Note: the PDK is modified. The flow below ran on IHP SG13G2 with a modified .lib file, in which the cells' delays, pin capacitances and power were randomly rescaled. The results are therefore not those of the original IHP SG13G2. The other PDK files (.lef, .gds, wire RC) are unchanged.

[config.mk]
export PLATFORM = ihp-sg13g2
export DESIGN_NAME = debounce
export DESIGN_NICKNAME = d
export VERILOG_FILES = /design/src/rtl/debounce_pkg.sv /design/src/rtl/debounce_sync_chain.sv /design/src/rtl/debounce.sv
export SDC_FILE = /design/constraint.sdc
export NUM_CORES = 1
export LEC_CHECK = 0
export ABC_AREA = 0
export ABC_CLOCK_PERIOD_IN_PS = 1390
export BUFFER_PORTS_ARGS = -buffer_cell sg13g2_buf_2
export CAP_MARGIN = 5
export CORE_AREA = 20 20 83 86
export CTS_CLUSTER_SIZE = 8
export DETAILED_ROUTE_END_ITERATION = 10
export DIE_AREA = 0 0 103 106
export LIB_FILES = /design/modified/sg13g2_stdcell_typ_1p20V_25C.lib
export SYNTH_ARGS = -nofsm -noshare
export SYNTH_HDL_FRONTEND = slang
export SYNTH_SLANG_ARGS = --single-unit
[constraint.sdc]
create_clock -name clk -period 1.39 [get_ports clk]
set_input_delay 0.417 -clock clk [delete_from_list [all_inputs] [get_ports clk]]
set_output_delay 0.417 -clock clk [all_outputs]
set_load 0.005 [all_outputs]
[src/rtl/debounce_pkg.sv]
// Shared types and helpers for the debounce utility and its synchronizer.
package debounce_pkg;

    // Per-edge decision taken by the qualification logic.
    typedef enum logic [1:0] {
        ACT_HOLD   = 2'd0,
        ACT_CLEAR  = 2'd1,
        ACT_COUNT  = 2'd2,
        ACT_ACCEPT = 2'd3
    } dbn_act_e;

    // Stability counter width; at least one bit even for COUNT=1.
    function automatic int unsigned cnt_width(input int unsigned count);
        int unsigned w;
        w = $clog2(count);
        return (w < 1) ? 1 : w;
    endfunction

endpackage

[src/rtl/debounce_sync_chain.sv]
// Plain level synchronizer: SYNC flops in series, reset to INIT.
module sync_chain #(
    parameter int unsigned SYNC = 2,
    parameter logic        INIT = 1'b0
) (
    input  logic clk,
    input  logic rst,
    input  logic d,
    output logic q
);

    (* async_reg = "true" *) logic [SYNC-1:0] sync_q;

    always_ff @(posedge clk) begin
        if (rst) begin
            sync_q <= {SYNC{INIT}};
        end else begin
            sync_q <= {sync_q[SYNC-2:0], d};
        end
    end

    assign q = sync_q[SYNC-1];

endmodule

[src/rtl/debounce.sv]
// Debouncer: synchronizes a raw level and accepts a change only after it
// has held for COUNT consecutive clken ticks.
module debounce
    import debounce_pkg::*;
#(
    parameter int unsigned COUNT = 20,
    parameter int unsigned SYNC  = 2,
    parameter logic        INIT  = 1'b0
) (
    input  logic clk,
    input  logic rst,
    input  logic clken,
    input  logic i,
    output logic o,
    output logic busy
);

    localparam int unsigned CNT_W = cnt_width(COUNT);

    logic             s;
    logic             o_q, o_d;
    logic [CNT_W-1:0] cnt_q, cnt_d;
    dbn_act_e         act;

    sync_chain #(
        .SYNC (SYNC),
        .INIT (INIT)
    ) u_sync (
        .clk (clk),
        .rst (rst),
        .d   (i),
        .q   (s)
    );

    always_ff @(posedge clk) begin
        if (rst) begin
            o_q   <= INIT;
            cnt_q <= '0;
        end else begin
            o_q   <= o_d;
            cnt_q <= cnt_d;
        end
    end

    // A return of s to o abandons any partial qualification immediately.
    always_comb begin
        act   = ACT_HOLD;
        o_d   = o_q;
        cnt_d = cnt_q;
        if (s == o_q) begin
            act = ACT_CLEAR;
        end else if (clken && (cnt_q == CNT_W'(COUNT - 1))) begin
            act = ACT_ACCEPT;
        end else if (clken) begin
            act = ACT_COUNT;
        end
        case (act)
            ACT_CLEAR:  cnt_d = '0;
            ACT_ACCEPT: begin
                o_d   = s;
                cnt_d = '0;
            end
            ACT_COUNT:  cnt_d = cnt_q + CNT_W'(1);
            default:    cnt_d = cnt_q;
        endcase
    end

    assign o    = o_q;
    assign busy = (s != o_q);

endmodule

[ihp-sg13g2_excerpts/config.mk]
# Excerpt of ihp-sg13g2/config.mk
# A value set with ?= is a default, which the design's own settings replace.
export DONT_USE_CELLS += \
sg13g2_lgcp_1 \
sg13g2_sighold \
sg13g2_slgcp_1 \
sg13g2_dfrbp_2
export IO_PLACER_V ?= Metal2
export IO_PLACER_H ?= Metal3
export MIN_ROUTING_LAYER    ?= Metal2
export MAX_ROUTING_LAYER    ?= Metal5
[ihp-sg13g2_excerpts/tech.lef]
# Excerpt of ihp-sg13g2/lef/sg13g2_tech.lef
LAYER Metal1
  TYPE ROUTING ;
  DIRECTION HORIZONTAL ;
  PITCH 0.42 ;
  WIDTH 0.16 ;
END Metal1
LAYER Metal2
  TYPE ROUTING ;
  DIRECTION VERTICAL ;
  PITCH 0.48 ;
  WIDTH 0.20 ;
END Metal2
LAYER Metal3
  TYPE ROUTING ;
  DIRECTION HORIZONTAL ;
  PITCH 0.42 ;
  WIDTH 0.20 ;
END Metal3
LAYER Metal4
  TYPE ROUTING ;
  DIRECTION VERTICAL ;
  PITCH 0.48 ;
  WIDTH 0.20 ;
END Metal4
LAYER Metal5
  TYPE ROUTING ;
  DIRECTION HORIZONTAL ;
  PITCH 0.42 ;
  WIDTH 0.20 ;
END Metal5
# Excerpt of ihp-sg13g2/lef/sg13g2_stdcell.lef
SITE CoreSite
  CLASS CORE ;
  SIZE 0.48 BY 3.78 ;
END CoreSite
[ihp-sg13g2_excerpts/setRC.tcl]
# Excerpt of ihp-sg13g2/setRC.tcl
# kohm/um and pF/um, for estimates until the routed wires are extracted.
set_layer_rc -layer Metal2 -resistance 2.53519E-03 -capacitance 1.69121E-04
set_layer_rc -layer Metal3 -resistance 1.54329E-03 -capacitance 1.82832E-04
set_layer_rc -layer Metal4 -resistance 6.31424E-04 -capacitance 1.66454E-04
set_layer_rc -layer Metal5 -resistance 6.84051E-04 -capacitance 8.57431E-05
set_wire_rc -signal -resistance 2.07259E-03 -capacitance 1.73072E-04
set_wire_rc -clock -resistance 2.48603E-03 -capacitance 1.44812E-04
[ihp-sg13g2_excerpts/modified/cells.lib]
/* Modified .lib (not the original IHP SG13G2 values) */
/* Excerpt of the modified library that the flow read. Cells: for some kinds of gate, the type with
   the most total area after synthesis (run 1). Some cells of the worst setup path after layout (run
   1) are included. Some of that path's arcs have their delay table, with only the index points near
   the path's slews and loads. Further tables are examples, with their first few index points only.
   Everything else is left out. */
/* /design/modified/sg13g2_stdcell_typ_1p20V_25C.lib (modified) */
library (sg13g2_stdcell_typ_1p20V_25C) {
  delay_model : table_lookup;
  capacitive_load_unit (1,pf);
  leakage_power_unit : "1pW";
  time_unit : "1ns";
  voltage_unit : "1V";
  input_threshold_pct_fall : 50;
  input_threshold_pct_rise : 50;
  nom_voltage : 1.2;
  output_threshold_pct_fall : 50;
  output_threshold_pct_rise : 50;
  slew_lower_threshold_pct_fall : 20;
  slew_lower_threshold_pct_rise : 20;
  slew_upper_threshold_pct_fall : 80;
  slew_upper_threshold_pct_rise : 80;
  power_lut_template (POWER_7x7ds1) {
    variable_1 : input_transition_time;
    variable_2 : total_output_net_capacitance;
  }
  lu_table_template (TIMING_DELAY_7x7ds1) {
    variable_1 : input_net_transition;
    variable_2 : total_output_net_capacitance;
  }
  power_lut_template (passive_POWER_7x1ds1) {
    variable_1 : input_transition_time;
  }
  cell (sg13g2_a21oi_1) {
    area : 9.072;
    cell_leakage_power : 124.78;
    pin (Y) {
      direction : "output";
      function : "!((A1*A2)+B1)";
      max_capacitance : 0.3;
      timing () {
        related_pin : "A1";
        timing_sense : negative_unate;
        timing_type : combinational;
        cell_rise (TIMING_DELAY_7x7ds1) {
          index_1 ("0.0186, 0.0966, 0.174");
          index_2 ("0.001, 0.0234");
          values ( \
            "0.0497248, 0.189425", \
            "0.0770067, 0.223832", \
            "0.0919408, 0.252759" \
          );
        }
      }
    }
    pin (A1) {
      direction : "input";
      capacitance : 0.00220016;
    }
    pin (A2) {
      direction : "input";
      capacitance : 0.00222613;
    }
    pin (B1) {
      direction : "input";
      capacitance : 0.00210115;
    }
  }
  cell (sg13g2_and4_1) {
    area : 14.5152;
    cell_leakage_power : 314.452;
    pin (X) {
      direction : "output";
      function : "(A*B*C*D)";
      max_capacitance : 0.3;
      timing () {
        related_pin : "A";
        timing_sense : positive_unate;
        timing_type : combinational;
        cell_rise (TIMING_DELAY_7x7ds1) {
          index_1 ("0.0186, 0.0966, 0.174");
          index_2 ("0.001, 0.0234, 0.039");
          values ( \
            "0.0955777, 0.165186, 0.203463", \
            "0.120842, 0.191027, 0.229236", \
            "0.141477, 0.212432, 0.250895" \
          );
        }
      }
    }
    pin (A) {
      direction : "input";
      capacitance : 0.00170623;
    }
    pin (B) {
      direction : "input";
      capacitance : 0.00179697;
    }
    pin (C) {
      direction : "input";
      capacitance : 0.00179366;
    }
    pin (D) {
      direction : "input";
      capacitance : 0.00179939;
    }
  }
  cell (sg13g2_buf_2) {
    area : 9.072;
    pin (X) {
      direction : "output";
      function : "A";
      max_capacitance : 0.6;
      timing () {
        related_pin : "A";
        timing_sense : positive_unate;
        timing_type : combinational;
        cell_fall (TIMING_DELAY_7x7ds1) {
          index_1 ("0.0186, 0.0966");
          index_2 ("0.001, 0.0468");
          values ( \
            "0.0372391, 0.0747665", \
            "0.0593705, 0.0976909" \
          );
        }
      }
    }
    pin (A) {
      direction : "input";
      capacitance : 0.00180729;
    }
  }
  cell (sg13g2_dfrbpq_1) {
    area : 48.9888;
    cell_leakage_power : 1153.77;
    pin (Q) {
      direction : "output";
      function : "IQ";
      max_capacitance : 0.3;
      timing () {
        related_pin : "CLK";
        timing_sense : non_unate;
        timing_type : rising_edge;
        cell_rise (TIMING_DELAY_7x7ds1) {
          index_1 ("0.0186, 0.0966");
          index_2 ("0.001, 0.0234, 0.039");
          values ( \
            "0.101603, 0.144011, 0.172167", \
            "0.126024, 0.168806, 0.197037" \
          );
        }
      }
    }
    pin (CLK) {
      direction : "input";
      capacitance : 0.00265889;
      internal_power () {
        rise_power (passive_POWER_7x1ds1) {
          index_1 ("0.0186, 0.0966, 0.174");
          values ( \
            "0.0157969, 0.0152445, 0.0152823" \
          );
        }
      }
    }
    pin (D) {
      direction : "input";
      capacitance : 0.00136284;
    }
    pin (RESET_B) {
      direction : "input";
      capacitance : 0.00488319;
    }
    ff (IQ,IQN) {
      clear : "RESET_B'";
      clocked_on : "CLK";
      next_state : "D";
    }
  }
  cell (sg13g2_inv_1) {
    area : 5.4432;
    cell_leakage_power : 121.596;
    pin (Y) {
      direction : "output";
      function : "!(A)";
      max_capacitance : 0.3;
      timing () {
        related_pin : "A";
        timing_sense : negative_unate;
        timing_type : combinational;
        cell_fall (TIMING_DELAY_7x7ds1) {
          index_1 ("0.0966, 0.174");
          index_2 ("0.001, 0.0234");
          values ( \
            "0.0313505, 0.0931015", \
            "0.0398214, 0.119997" \
          );
        }
      }
    }
    pin (A) {
      direction : "input";
      capacitance : 0.00223661;
    }
  }
  cell (sg13g2_mux2_1) {
    area : 18.144;
    cell_leakage_power : 359.655;
    pin (X) {
      direction : "output";
      function : "(!S*A0)+(S*A1)";
      max_capacitance : 0.3;
      timing () {
        related_pin : "A0";
        timing_sense : positive_unate;
        timing_type : combinational;
        cell_rise (TIMING_DELAY_7x7ds1) {
          index_1 ("0.0186, 0.0966, 0.174");
          index_2 ("0.001, 0.0234");
          values ( \
            "0.0458799, 0.0868911", \
            "0.0665036, 0.107708", \
            "0.0805379, 0.122261" \
          );
        }
      }
    }
    pin (A0) {
      direction : "input";
      capacitance : 0.00286397;
    }
    pin (A1) {
      direction : "input";
      capacitance : 0.00297115;
    }
    pin (S) {
      direction : "input";
      capacitance : 0.00520182;
    }
  }
  cell (sg13g2_nand2b_1) {
    area : 9.072;
    cell_leakage_power : 210.934;
    pin (Y) {
      direction : "output";
      function : "!(!A_N*B)";
      max_capacitance : 0.3;
      timing () {
        related_pin : "A_N";
        timing_sense : positive_unate;
        timing_type : combinational;
        cell_rise (TIMING_DELAY_7x7ds1) {
          index_1 ("0.0186, 0.0966, 0.174");
          index_2 ("0.001, 0.0234");
          values ( \
            "0.0338584, 0.0764159", \
            "0.0555367, 0.0984653", \
            "0.0692087, 0.11253" \
          );
        }
      }
    }
    pin (A_N) {
      direction : "input";
      capacitance : 0.00179374;
    }
    pin (B) {
      direction : "input";
      capacitance : 0.0024203;
    }
  }
  cell (sg13g2_nor2_1) {
    area : 7.2576;
    cell_leakage_power : 133.507;
    pin (Y) {
      direction : "output";
      function : "!(A+B)";
      max_capacitance : 0.3;
      timing () {
        related_pin : "A";
        timing_sense : negative_unate;
        timing_type : combinational;
        cell_rise (TIMING_DELAY_7x7ds1) {
          index_1 ("0.0186, 0.0966, 0.174");
          index_2 ("0.001, 0.0234, 0.039");
          values ( \
            "0.029783, 0.122771, 0.186514", \
            "0.0465835, 0.144868, 0.208826", \
            "0.0557123, 0.164149, 0.228922" \
          );
        }
      }
      internal_power () {
        related_pin : "B";
        rise_power (POWER_7x7ds1) {
          index_1 ("0.0186, 0.0966, 0.174");
          index_2 ("0.001, 0.0234");
          values ( \
            "0.00255497, 0.00303285", \
            "0.00245955, 0.00274313", \
            "0.0026358, 0.00271783" \
          );
        }
      }
    }
    pin (A) {
      direction : "input";
      capacitance : 0.00270621;
    }
    pin (B) {
      direction : "input";
      capacitance : 0.00259796;
    }
  }
  cell (sg13g2_o21ai_1) {
    area : 9.072;
    cell_leakage_power : 176.03;
    pin (Y) {
      direction : "output";
      function : "!((A1+A2)*B1)";
      max_capacitance : 0.3;
      timing () {
        related_pin : "A1";
        timing_sense : negative_unate;
        timing_type : combinational;
        cell_rise (TIMING_DELAY_7x7ds1) {
          index_1 ("0.0186, 0.0966, 0.174");
          index_2 ("0.001, 0.0234");
          values ( \
            "0.0441154, 0.147594", \
            "0.0629299, 0.168981", \
            "0.0751634, 0.187285" \
          );
        }
      }
    }
    pin (A1) {
      direction : "input";
      capacitance : 0.00276467;
    }
    pin (A2) {
      direction : "input";
      capacitance : 0.00273929;
    }
    pin (B1) {
      direction : "input";
      capacitance : 0.0026319;
    }
  }
  cell (sg13g2_or2_1) {
    area : 9.072;
    cell_leakage_power : 130.98;
    pin (X) {
      direction : "output";
      function : "(A+B)";
      max_capacitance : 0.3;
      timing () {
        related_pin : "A";
        timing_sense : positive_unate;
        timing_type : combinational;
        cell_rise (TIMING_DELAY_7x7ds1) {
          index_1 ("0.0186, 0.0966");
          index_2 ("0.001, 0.0234, 0.039");
          values ( \
            "0.0383294, 0.0831919, 0.112726", \
            "0.0636007, 0.108819, 0.13839" \
          );
        }
      }
    }
    pin (A) {
      direction : "input";
      capacitance : 0.00251812;
    }
    pin (B) {
      direction : "input";
      capacitance : 0.00234306;
    }
  }
  cell (sg13g2_tiehi) {
    area : 7.2576;
    cell_leakage_power : 103.938;
    pin (L_HI) {
      direction : "output";
      function : "1";
    }
  }
  cell (sg13g2_xnor2_1) {
    area : 14.5152;
    cell_leakage_power : 264.883;
    pin (Y) {
      direction : "output";
      function : "!(A^B)";
      max_capacitance : 0.3;
      timing () {
        related_pin : "A";
        timing_sense : non_unate;
        timing_type : combinational;
        cell_rise (TIMING_DELAY_7x7ds1) {
          index_1 ("0.0186, 0.0966");
          index_2 ("0.001, 0.0234");
          values ( \
            "0.056028, 0.192007", \
            "0.0843959, 0.22514" \
          );
        }
      }
      internal_power () {
        related_pin : "B";
        rise_power (POWER_7x7ds1) {
          index_1 ("0.0186, 0.0966, 0.174");
          index_2 ("0.001, 0.0234, 0.039");
          values ( \
            "0.00803421, 0.00800082, 0.00781854", \
            "0.00769364, 0.00785287, 0.00781418", \
            "0.00769928, 0.00786695, 0.00781141" \
          );
        }
      }
    }
    pin (A) {
      direction : "input";
      capacitance : 0.00427256;
    }
    pin (B) {
      direction : "input";
      capacitance : 0.00386712;
    }
  }
}
The following results are with the modified .lib, not the original.
* Yosys cells after proc, flatten, opt, wreduce, memory -nomap -nowiden
Cells that the tools add are included. Widths: inputs -> output; s select.
Storage, ports and cells: register bits after elaboration 8, word-level logic and storage cells 17, output and inout bits 2
Operators by class: muxes and demuxes 4, add/sub/neg operators 1, reductions and logical operators 3, equality and inequality tests 6
Operators by type and width (count):
- $pmux 5 s2 | 1
- $mux 2 | 3
- $add 5x1->5 const B | 1
- $eq 5x5->1 const B | 1
- $eq 2x2->1 const B | 2
- $eq 2x1->1 const B | 1
- $reduce_bool 2->1 | 1
- $reduce_or 2->1 | 1
- $eq 1x1->1 | 1
- $logic_and 1x1->1 | 1
- $ne 1x1->1 | 1

* Depth between registers and ports, before layout
Gate-level depths: netlist (run 1).
depth after elaboration 7, depth in mapped cells 4

* Modules after synthesis
Synthesis (run 1) repeated with hierarchy kept, for this count alone.
Unflattened totals: cell total of the unflattened synthesis 38, area, all modules 713.0 um2
Modules (own cells, without submodules):
- debounce | sequential area each 293.9 um2, area each 582.4 um2, times used 1, cells each 33
- sync_chain | sequential area each 98.0 um2, area each 130.6 um2, times used 1, cells each 5

* Worst setup path after synthesis (run 1)
Ideal clock, no wire load.
kind input to register, from input port clken, to register o_q, in the netlist o, cell stages on the path 4, arrival 0.668 ns, path slack 0.643 ns, required time 1.311 ns, setup time 0.079 ns, buffers on the path 0, cell sequence nand3_1 nor3_1 nand2b_1 a21oi_1
On the way: cells in the longest elaborated chain, start to end 4, elaborated cells on any way between the ends 5
RTL lines:
- start: declaration | RTL line debounce.sv:12 | input logic clken,
- $mux 2 / $logic_and 1x1->1 (equally long branches) | RTL line debounce.sv:54, debounce.sv:52
- $mux 2 * | RTL line debounce.sv:52 | end else if (clken && (cnt_q == CNT_W'(COUNT - 1))) begin
- $mux 2 * | RTL line debounce.sv:50 | if (s == o_q) begin
- $eq 2x2->1 * | RTL line debounce.sv:57 | case (act)
- end signal: assignment | RTL line debounce.sv:37 | o_q <= INIT;
- end signal: assignment | RTL line debounce.sv:40 | o_q <= o_d;
- end: declaration | RTL line debounce.sv:21 | logic o_q, o_d;
Every way passes the cells marked *; elsewhere a longest branch is shown, timed or not. A chain may end at the register's enable or synchronous reset.

* Worst setup path after layout (run 1)
from register o_q, in the netlist o, to output port busy
On the way: cells in the longest elaborated chain, start to end 1
RTL lines:
- $ne 1x1->1 | RTL line debounce.sv:69 | assign busy = (s != o_q);
- end: declaration | RTL line debounce.sv:15 | output logic busy
No other way between the ends.

* Use of the excerpt's cells after synthesis (run 1)
Instances and area:
- dfrbpq_1 | count 8, area of all instances 391.9 um2
- nor2_1 | count 5, area of all instances 36.3 um2
- xnor2_1 | count 2, area of all instances 29.0 um2
- o21ai_1 | count 3, area of all instances 27.2 um2
- a21oi_1 | count 2, area of all instances 18.1 um2
- mux2_1 | count 1, area of all instances 18.1 um2
- nand2b_1 | count 2, area of all instances 18.1 um2
- and4_1 | count 1, area of all instances 14.5 um2
- inv_1 | count 2, area of all instances 10.9 um2
- or2_1 | count 1, area of all instances 9.1 um2
- tiehi | count 1, area of all instances 7.3 um2
- types not in the excerpt (6) | count 11, area of all instances 110.7 um2
- all cells | count 39, area of all instances 691.3 um2

* Cell delays on the worst setup path of the routed design (run 1)
Loads are pin plus wire capacitance. Wire resistance can move a delay away from a plain table lookup.
Start of the path: kind register to output, launch clock arrival 0.0851 ns
Arc by arc:
- dfrbpq_1 | arc CLK -> Q, edge in and out rise -> rise, input wire delay 0.0000 ns, input transition 0.0268 ns, fanout 3, load capacitance 0.0128 pF, arc delay 0.1265 ns
- xnor2_1 | arc A -> Y, edge in and out rise -> rise, input wire delay 0.0002 ns, input transition 0.0395 ns, fanout 3, load capacitance 0.0150 pF, arc delay 0.1494 ns
- inv_1 | arc A -> Y, edge in and out rise -> fall, input wire delay 0.0001 ns, input transition 0.1530 ns, fanout 2, load capacitance 0.0064 pF, arc delay 0.0557 ns
- buf_2 | arc A -> X, edge in and out fall -> fall, input wire delay 0.0000 ns, input transition 0.0382 ns, fanout 1, load capacitance 0.0074 pF, arc delay 0.0481 ns
End of the path: arrival 0.4652 ns, required time 0.9730 ns, path slack 0.5078 ns

The following results are with the modified .lib, not the original.
==> results of run 1 <==
final cells by class:
cell class,instances,area (sq um),share of cell area
multi-input combinational,28,281,0.345
sequential,8,392,0.481
timing repair buffer,5,45.4,0.0557
inverter,2,10.9,0.0134
clock buffer,3,27.2,0.0334
tie,8,58.1,0.0713
per-layer routing:
metal | global-route usage | part of all wire | up-vias
Metal5 | 0 | 0 | -
Metal4 | 0 | 0.017 | 0
Metal3 | 0.0207 | 0.38 | 2
Metal2 | 0.0372 | 0.60 | 97
Metal1 | - | - | 157
synthesized netlist by cell type:
cell	count	area [sq um]
a21oi_1	2	18.1
and3_1	1	12.7
and4_1	1	14.5
dfrbpq_1	8	392
inv_1	2	10.9
mux2_1	1	18.1
nand2_1	2	14.5
nand2b_1	2	18.1
nand3_1	1	9.07
nor2_1	5	36.3
nor2b_1	3	27.2
nor3_1	2	18.1
o21ai_1	3	27.2
or2_1	1	9.07
tiehi	1	7.26
xnor2_1	2	29.0
xor2_1	2	29.0
worst paths after layout:
kind	endpoint	cells past startpoint	slack, ns
worst max register to register	cnt_q[3]$_SDFFE_PP0P_	4	0.84
worst min-delay path	u_sync.sync_q[1]$_SDFF_PP0_	1	0.17
worst max-delay path	busy	3	0.51
worst min register to register	u_sync.sync_q[1]$_SDFF_PP0_	1	0.17
power by group through the flow:
stage               logic [mW]  registers, mW  clock network (mW)
floorplan              0.00666          0.455                   0
global placement        0.0125          0.455                   0
detailed placement      0.0129          0.455                   0
CTS                     0.0129          0.451               0.102
global route            0.0148          0.451               0.111
finish                  0.0129          0.451              0.0981
flip-flops by register name, summed over array words and instances (netlist names):
signal         cells
cnt_q              5
u_sync.sync_q      2
o                  1
layout by cell type, fill, tap and decap left out:
cell type,n
inv_1,2
and3_1,1
nand2_1,2
or2_1,1
nor2b_1,3
buf_2,8
nand3_1,1
dfrbpq_1,8
mux2_1,1
tiehi,8
nor2_1,5
and4_1,1
xor2_1,2
o21ai_1,3
xnor2_1,2
nand2b_1,2
a21oi_1,2
nor3_1,2
cell families (layout without fill, tap and decap cells):
| logic type | after synthesis | in the layout | share of synthesized area |
|---|---|---|---|
| flops | 8 | 8 | 0.567 |
| other cells | 1 | 8 | 0.0105 |
| mux | 1 | 1 | 0.0262 |
| compound gates | 5 | 5 | 0.0656 |
| buf+inv | 2 | 10 | 0.0157 |
| xor+xnor | 4 | 4 | 0.0840 |
| simple gates | 18 | 18 | 0.231 |
through the flow:
stage / hold slack (ns) / cells / utilization
2_1_floorplan: 0.159 / 46 / -
3_3_place_gp: 0.162 / 51 / 0.209
3_5_place_dp: 0.163 / 51 / 0.209
4_1_cts: 0.168 / 54 / 0.216
5_1_grt: 0.174 / 54 / 0.216
6_report: 0.167 / 54 / 0.216
critical path: cells and delay by family (launching register included):
family,cells,cell delay (ns)
xor gates and xnor gates,1,0.15
buffers and inverters,2,0.11
DFF,1,0.13
==> summary.md, run 1 <==
| Metric | Value |
|---|---|
| Initial core utilization | 0.183 |
| CTS tree | built |
| Area after DPL | 787 sq um |
| CP startpoint | o$_SDFFE_PP0P_ |
| FMAX | 1130 MHz |
| Post-CTS Setup Inserts | 0 |
| CP Cell Sequence | xnor2_1 -> inv_1 -> buf_2 |
| RSZ-0062 raised after global routing | false |
| PortBufs | 5 |
| Endpoints failing setup | 0 |
| Nets | 60 |
| Design area | 815 sq um |
| Max-cap violations | 0 |
| Routed vias/inst | 4.74 |
| Critical R2R Launch | o$_SDFFE_PP0P_ |
| Worst setup SP type | flip-flop |
| Core footprint | 0.00377 sq mm |
| Global-route usage over all layers | 0.0139 |
| Post-Place Setup Slack | 0.538 ns |
| Switching Fraction | 0.0925 |
| Total Power | 562 uW |
| Root Driver | buf_2 |
| Tap cell count | 0 |
| Clock Power Share | 0.174 |
| Initial DRC count | 5 |
| Peak supply drop | 1.81 mV |
| ANT cells | 0 |
| Psw | 52.0 uW |
| Unique masters post-synth | 17 |
| Post-layout min period | 0.882 ns |
| Cells after synthesis | 39 |
| Layout cell share with drive strength beyond 1 | 0.148 |
| PnR worst setup slack | 0.508 ns |
| #FFs+latches synth | 8 |
| Die W | 103 um |
| Fin. Hold Viols | 0 |
| Max stage delay cell, worst path | xnor2_1 |
| CP peak stage delay | 0.15 ns |
| Total clock sinks | 8 |
| Post-Route Setup TNS | 0 ns |
| Worst Max-Slew Pin Slew | 0.153 ns |
| Wire length on Metal2 | 556 um |
| CTS Hold Bufs | 0 |
| Max-fanout violation count | 0 |
| Row count | 16 |
| Pin count of the biggest net entering global routing | 6 |
| Logic gate share of total power | 0.023 |
| Worst-path maximum fanout | 3 |
| Seq/Total Area, Yosys | 0.567 |
| Area Growth Syn to Fin | 17.8% |
| Avg WL per Cell | 17.1 um |
| DR pass1 iterations | 3 |
| HPWL Detailed | 768 um |
| Worst setup EP type | output port |
| Worst hold-check path type | flip-flop to flip-flop |
| Clock transition at the registers of the reported paths | 0.03 ns |
| Die area | 0.0109 sq mm |
| CTS H-Tree Depth | 1 |
| Cell Area, Synth | 691 sq um |
| Antenna viol nets, final | 0 |
| First-pass GRT wire length | 1530 um |
| Clock latency on the worst-skew pair | 0.09 ns |
| FILL cells | 276 |
| Fin crit share | 0.635 |
| Worst Skew | 0.000767 ns |
| Gp weighted congestion | 0.493 |
| Number of global-route vias before repair | 274 |
| Io pins | 6 |
| Total grt overflow | 0 |
| Initial antenna violation count | 0 |
| Total number of vias | 256 |
| # resized after CTS | 0 |
| Metal4 wire length | 16 um |
| Die Y | 106 um |
| Drt total wl | 922 um |
| Pint | 510 uW |
| Worst Path Arrival | 0.47 ns |
| Slew Limit Headroom | 0.939 |
| Total CTS buffers | 3 |
| PwrDens | 690 mW/mm^2 |
| Clk buf depth | 2 |
| Max-slew violations | 0 |
| Syn. warnings | 1 |
| WS Path Type | flip-flop to output port |
| CP required | 0.97 ns |
| Leak pwr | 331 nW |
| Status | complete, no violations |
| Syn_area_per_cell | 17.7 sq um |
| Flop pwr share | 0.803 |
| Hold Startpoint | u_sync.sync_q[0]$_SDFF_PP0_ |
| Metal3 wire len | 349 um |
| DRC viols | 0 |
No activity file was read; power rests on OpenSTA's default activity.
==> inputs of run 2 (changes only) <==
- ABC_CLOCK_PERIOD_IN_PS: 1390 -> 910
- clock period: 1.39 -> 0.91 ns (I/O delays scaled with it)
The following results are with the modified .lib, not the original.
==> summary.md, run 2 (same netlist as run 1, synthesis figures left out) <==
| Metric | Value |
|---|---|
| Routed vias/inst | 5.15 (was 4.74) |
| Clock latency on the worst-skew pair | 0.09 ns (about the same) |
| Endpoints failing setup | 0 (unchanged) |
| Reg2Reg Depth | 4 (unchanged) |
| Peak supply drop | 4.89 mV (was 1.81 mV) |
| Leak pwr | 333 nW (was 331 nW) |
| Worst-path maximum fanout | 3 (unchanged) |
| Global route hottest layer | Metal2 (unchanged) |
| RSZ-0062 raised after global routing | false (unchanged) |
| Total grt overflow | 0 (unchanged) |
| Worst setup EP type | output port (unchanged) |
| Reg-to-reg endpoint | cnt_q[3]$_SDFFE_PP0P_ (unchanged) |
| Worst hold slack | 0.167 ns (about the same) |
| CP required | 0.64 ns (was 0.97 ns) |
| CTS Hold Bufs | 0 (unchanged) |
| Number of global-route vias before repair | 253 (was 274) |
| Total clock sinks | 8 (unchanged) |
| Worst hold-check path type | flip-flop to flip-flop (unchanged) |
| PortBufs | 5 (unchanged) |
| Tap cell count | 0 (unchanged) |
| Top delay family on crit path | XOR/XNOR gates (unchanged) |
| Worst Skew | 0.00126 ns (was 0.000767 ns) |
| Max-fanout violation count | 0 (unchanged) |
| Fin crit share | 0.806 |
| CTS H-Tree Depth | 1 (unchanged) |
| Row count | 16 (unchanged) |
| Max-slew violations | 0 (unchanged) |
| Worst Hold Depth | 1 (unchanged) |
| FMAX | 1360 MHz |
| Most frequent cells in the layout | buf_2 (8), dfrbpq_1 (8), tiehi (8), nor2_1 (5) (unchanged) |
| Max reg flops | 5 (unchanged) |
| Avg WL per Cell | 17.6 um (was 17.1 um) |
| Slew Limit Headroom | 0.944 (was 0.939) |
| Global-route usage over all layers | 0.0132 (was 0.0139) |
| Reg with most FFs | cnt_q (unchanged) |
| Worst Path Arrival | 0.46 ns (was 0.47 ns) |
| Layout Utilization | 0.216 (unchanged) |
| DRC viols | 0 (unchanged) |
| Grt Metal3 use | 0.0214 (was 0.0207) |
| Max stage delay cell, worst path | xnor2_1 (unchanged) |
| Hold endpoint | u_sync.sync_q[1]$_SDFF_PP0_ (unchanged) |
| Die Y | 106 um (unchanged) |
| Nets | 60 (unchanged) |
| ANT cells | 0 (unchanged) |
| Metal2 usage | 0.0331 (was 0.0372) |
| Initial core utilization | 0.183 (unchanged) |
| PnR worst setup slack | 0.176 ns (was 0.508 ns) |
| Status | complete, no violations (unchanged) |
| Post-Route Setup TNS | 0 ns (unchanged) |
| PwrDens | 1060 mW/mm^2 (was 690 mW/mm^2) |
| Metal4 GRT Util | 0 (unchanged) |
| Worst setup SP type | flip-flop (unchanged) |
| Total CTS buffers | 3 (unchanged) |
| First-pass GRT wire length | 1450 um (was 1530 um) |
| Area after DPL | 787 sq um (unchanged) |
| Area Growth Syn to Fin | 17.8% (unchanged) |
| CP Cell Sequence | xnor2_1 -> inv_1 -> buf_2 (unchanged) |
| Drt total wl | 949 um (was 922 um) |
| Max-cap violations | 0 (unchanged) |
| Hold Startpoint | u_sync.sync_q[0]$_SDFF_PP0_ (unchanged) |
| R2r setup slk | 0.36 ns (was 0.84 ns) |
| Die area | 0.0109 sq mm (unchanged) |
| Critical R2R Launch | o$_SDFFE_PP0P_ (unchanged) |
| Core footprint | 0.00377 sq mm (unchanged) |
| Initial DRC count | 17 (was 5) |
| CTS tree | built (unchanged) |
| Clk buf depth | 2 (unchanged) |
| Total number of vias | 278 (was 256) |
| Worst Max-Slew Pin Slew | 0.140 ns (was 0.153 ns) |
| Layout cell share with drive strength beyond 1 | 0.148 (unchanged) |
| CP peak stage delay | 0.14 ns (was 0.15 ns) |
| Total Power | 860 uW (was 562 uW) |
| Design area | 815 sq um (unchanged) |
| Antenna viol nets, final | 0 (unchanged) |
| Root Driver | buf_2 (unchanged) |
| Fin cells | 54 (unchanged) |
| Post-CTS Setup Inserts | 0 (unchanged) |
| Pin count of the biggest net entering global routing | 6 (unchanged) |
| Io pins | 6 (unchanged) |
| Crit path buf inv count | 2 (unchanged) |
| Gp weighted congestion | 0.493 (about the same) |
| Placed insts | 51 (unchanged) |
| Die W | 103 um (unchanged) |
| # resized after CTS | 0 (unchanged) |
| Fin. Hold Viols | 0 (unchanged) |
| Clock transition at the registers of the reported paths | 0.03 ns (about the same) |
| Initial antenna violation count | 0 (unchanged) |
| Post-Place Setup Slack | 0.214 ns (was 0.538 ns) |
| WS Path Type | flip-flop to output port (unchanged) |
| DR pass1 iterations | 4 (was 3) |
| Post-layout min period | 0.734 ns |
-- run 2: cell counts in the layout (fill, tap and decap cells not counted) --
Identical to the previous run, type by type.
-- run 2: power by group --
group	switching (mW)	internal (mW)	total, mW
sequential	0.00123	0.688	0.689
combinational	0.00992	0.00997	0.0199
clock	0.0694	0.0809	0.151
-- run 2: final cells by class --
cell class	count	area, sq um
Clock buffer	3	27.2
Fill cell	269	2960
Inverter	2	10.9
Sequential cell	8	392
Timing Repair Buffer	5	45.4
Tie cell	8	58.1
Multi-Input combinational cell	28	281
-- run 2: worst reg2reg max path, stage by stage, from the launching register on --
cell and delay, ns:
dfrbpq_1 0.12, xnor2_1 0.13, o21ai_1 0.08, xor2_1 0.11, nor2_1 0.03
-- run 2: how the worst max path moves through the flow --
stage	startpoint	end	depth (start not counted)
after global routing	o$_SDFFE_PP0P_	busy	3
after global placement	clken	o$_SDFFE_PP0P_	5
after CTS	o$_SDFFE_PP0P_	busy	3
final	o$_SDFFE_PP0P_	busy	3
after floorplan	clken	o$_SDFFE_PP0P_	4
after detailed placement	clken	o$_SDFFE_PP0P_	5
-- run 2: per-layer routing --
layer,routed length (um),up-vias
Metal1,-,158
Metal2,557,113
Metal3,374,7
Metal4,16,0
Metal5,0,-
==> inputs of run 3 (changes only) <==
- ABC_AREA: 0 -> 1
- ABC_CLOCK_PERIOD_IN_PS: 910 -> 800
- clock period: 0.91 -> 0.8 ns (I/O delays scaled with it)
The following results are with the modified .lib, not the original.
==> summary.md, run 3 <==
| Metric | Value |
|---|---|
| Status | complete, no violations (unchanged) |
| Worst hold-check path type | flip-flop to flip-flop (unchanged) |
| Metal3 wire len | 559 um (was 374 um) |
| Peak supply drop | 11.5 mV (was 4.89 mV) |
| Die area | 0.0109 sq mm (unchanged) |
| Worst-path maximum fanout | 5 (was 3) |
| Seq/Total Area, Yosys | 0.453 (was 0.567) |
| Initial antenna violation count | 0 (unchanged) |
| Worst setup EP type | output port (unchanged) |
| Number of global-route vias before repair | 395 (was 253) |
| Core footprint | 0.00377 sq mm (unchanged) |
| Post-Route Setup TNS | 0 ns (unchanged) |
| Area Growth Syn to Fin | 14.3% (was 17.8%) |
| Worst Max-Slew Pin Slew | 0.116 ns (was 0.140 ns) |
| Initial DRC count | 29 (was 17) |
| Max-fanout violation count | 0 (unchanged) |
| Leak pwr | 311 nW (was 333 nW) |
| CP required | 0.56 ns (was 0.64 ns) |
| #FFs+latches synth | 8 (unchanged) |
| Reg2Reg Depth | 7 (was 4) |
| HPWL Detailed | 1000 um |
| Max-cap violations | 0 (unchanged) |
| Slew Limit Headroom | 0.954 (was 0.944) |
| FMAX | 1580 MHz |
| Drt total wl | 1180 um (was 949 um) |
| Io pins | 6 (unchanged) |
| Fin crit share | 0.792 |
| # resized after CTS | 0 (unchanged) |
| Crit path buf inv count | 1 (was 2) |
| FILL cells | 278 (was 269) |
| CTS tree | built (unchanged) |
| Post-Place Setup Slack | 0.170 ns (was 0.214 ns) |
| PortBufs | 5 (unchanged) |
| Nets | 85 (was 60) |
| Clock transition at the registers of the reported paths | 0.03 ns (about the same) |
| Dominant synthesized flop cell | dfrbpq_1 (unchanged) |
| Fin. Hold Viols | 0 (unchanged) |
| Endpoints failing setup | 0 (unchanged) |
| RSZ-0062 raised after global routing | false (unchanged) |
| Unique masters post-synth | 15 (was 17) |
| CTS Hold Bufs | 0 (unchanged) |
| Initial core utilization | 0.229 (was 0.183) |
| Most frequent cells in the layout | nand2_1 (11), buf_2 (8), dfrbpq_1 (8), tiehi (8), nand3_1 (7) (was buf_2 (8), dfrbpq_1 (8), tiehi (8), nor2_1 (5)) |
| CP peak stage delay | 0.14 ns (about the same) |
| Worst setup SP type | flip-flop (unchanged) |
| Post-layout min period | 0.633 ns |
| Total CTS buffers | 3 (unchanged) |
| Syn_area_per_cell | 13.5 sq um (was 17.7 sq um) |
| Global-route usage over all layers | 0.0176 (was 0.0132) |
| Tap cell count | 0 (unchanged) |
| CP Cell Sequence | nor2_1 -> nor2_2 -> buf_2 (was xnor2_1 -> inv_1 -> buf_2) |
| WS Path Type | flip-flop to output port (unchanged) |
| Pin count of the biggest net entering global routing | 6 (unchanged) |
| Area after DPL | 962 sq um (was 787 sq um) |
| Top delay family on crit path | flip-flops (was XOR/XNOR gates) |
| Layout cell share with drive strength beyond 1 | 0.316 (was 0.148) |
| Design area | 989 sq um (was 815 sq um) |
| DR pass1 iterations | 4 (unchanged) |
| Metal4 wire length | 14 um (was 16 um) |
| Gp weighted congestion | 0.487 (was 0.493) |
| Die W | 103 um (unchanged) |
| DRC viols | 0 (unchanged) |
| Yosys top cell area share | 0.453 (was 0.567) |
| Layout Utilization | 0.262 (was 0.216) |
| Post-CTS Setup Inserts | 0 (unchanged) |
| Row count | 16 (unchanged) |
| Reg with most FFs | cnt_q (unchanged) |
| Clk buf depth | 2 (unchanged) |
| PwrDens | 1010 mW/mm^2 (was 1060 mW/mm^2) |
| Total clock sinks | 8 (unchanged) |
| Worst Skew | 0.000888 ns (was 0.00126 ns) |
| Routed vias/inst | 4.75 (was 5.15) |
| Max-slew violations | 0 (unchanged) |
| Root Driver | buf_2 (unchanged) |
| Max stage delay cell, worst path | dfrbpq_1 (was xnor2_1) |
| First-pass GRT wire length | 2070 um (was 1450 um) |
| ANT cells | 0 (unchanged) |
| Max reg flops | 5 (unchanged) |
| Worst hold slack | 0.170 ns (was 0.167 ns) |
| Commonest cells post-synth | nand2_1 (11), dfrbpq_1 (8), nand3_1 (7), inv_1 (6), inv_2 (6) (was dfrbpq_1 (8), nor2_1 (5), nor2b_1 (3), o21ai_1 (3)) |
| CTS H-Tree Depth | 1 (unchanged) |
| Synth top area cells | dfrbpq_1 (45%), nand2_1 (9.2%), nand3_1 (7.3%), nand2_2 (6.3%), inv_2 (5.0%) (was dfrbpq_1 (57%), nor2_1 (5.2%), xnor2_1 (4.2%), xor2_1 (4.2%), nor2b_1 (3.9%)) |
| PnR worst setup slack | 0.167 ns (was 0.176 ns) |
| Avg WL per Cell | 14.9 um (was 17.6 um) |
| Leading area contributor after synthesis | dfrbpq_1 (unchanged) |
| Syn. warnings | 1 (unchanged) |
| Wire length on Metal2 | 601 um (was 557 um) |
| Antenna viol nets, final | 0 (unchanged) |
| Most common cell in the netlist | nand2_1 (was dfrbpq_1) |
| Cells after synthesis | 64 (was 39) |
| Commonest non-fill, non-tap cell in the layout | nand2_1 |
| Total number of vias | 375 (was 278) |
| Clock latency on the worst-skew pair | 0.09 ns (about the same) |
| Levels on crit path | 3 (unchanged) |
| Total grt overflow | 0 (unchanged) |
| Worst Hold Depth | 1 (unchanged) |
| Die Y | 106 um (unchanged) |
| Worst Path Arrival | 0.39 ns (was 0.46 ns) |
| Cell Area, Synth | 865 sq um (was 691 sq um) |
==> run 3: layout make-up <==
cell class,instances,area (sq um),area share
clock buffers,3,27.2,0.0275
inverters,12,76.2,0.0771
multi-input cells,43,390,0.394
flip-flops and latches,8,392,0.396
tie cells,8,58.1,0.0587
repair buffers,5,45.4,0.0459
==> run 3: cell families (layout without fill, tap and decap cells) <==
kind of cell	count (synthesis)	after routing	synth area share
other	1	8	0.00839
AOI/OAI and AO/OA	2	2	0.0210
DFF	8	8	0.453
buffers and inverters	12	20	0.0881
and+or+nand+nor	41	41	0.430
==> run 3: final timing paths <==
| check | from | end | slack [ns] |
|---|---|---|---|
| hold reg to reg | u_sync.sync_q[0]$_SDFF_PP0_ | u_sync.sync_q[1]$_SDFF_PP0_ | 0.17 |
| setup reg to reg | u_sync.sync_q[1]$_SDFF_PP0_ | cnt_q[1]$_SDFFE_PP0P_ | 0.31 |
| setup / recovery | u_sync.sync_q[1]$_SDFF_PP0_ | busy | 0.17 |
| hold / removal | u_sync.sync_q[0]$_SDFF_PP0_ | u_sync.sync_q[1]$_SDFF_PP0_ | 0.17 |
==> run 3: stage by stage <==
step,std cells,power [mW]
2_1_floorplan,71,0.816
3_3_place_gp,76,0.828
3_5_place_dp,76,0.829
4_1_cts,79,1.00
5_1_grt,79,1.02
6_report,79,0.995
==> run 3: report_power, final <==
group	switching (mW)	internal (mW)	total, mW
registers	0.00273	0.785	0.787
logic	0.0166	0.0180	0.0346
clock network	0.0805	0.0921	0.173
==> run 3: routing by layer <==
metal	up-vias	GRT usage	part of all wire
Metal1	222	-	-
Metal2	151	0.0400	0.51
Metal3	2	0.0316	0.48
Metal4	0	0	0.012
Metal5	-	0	0
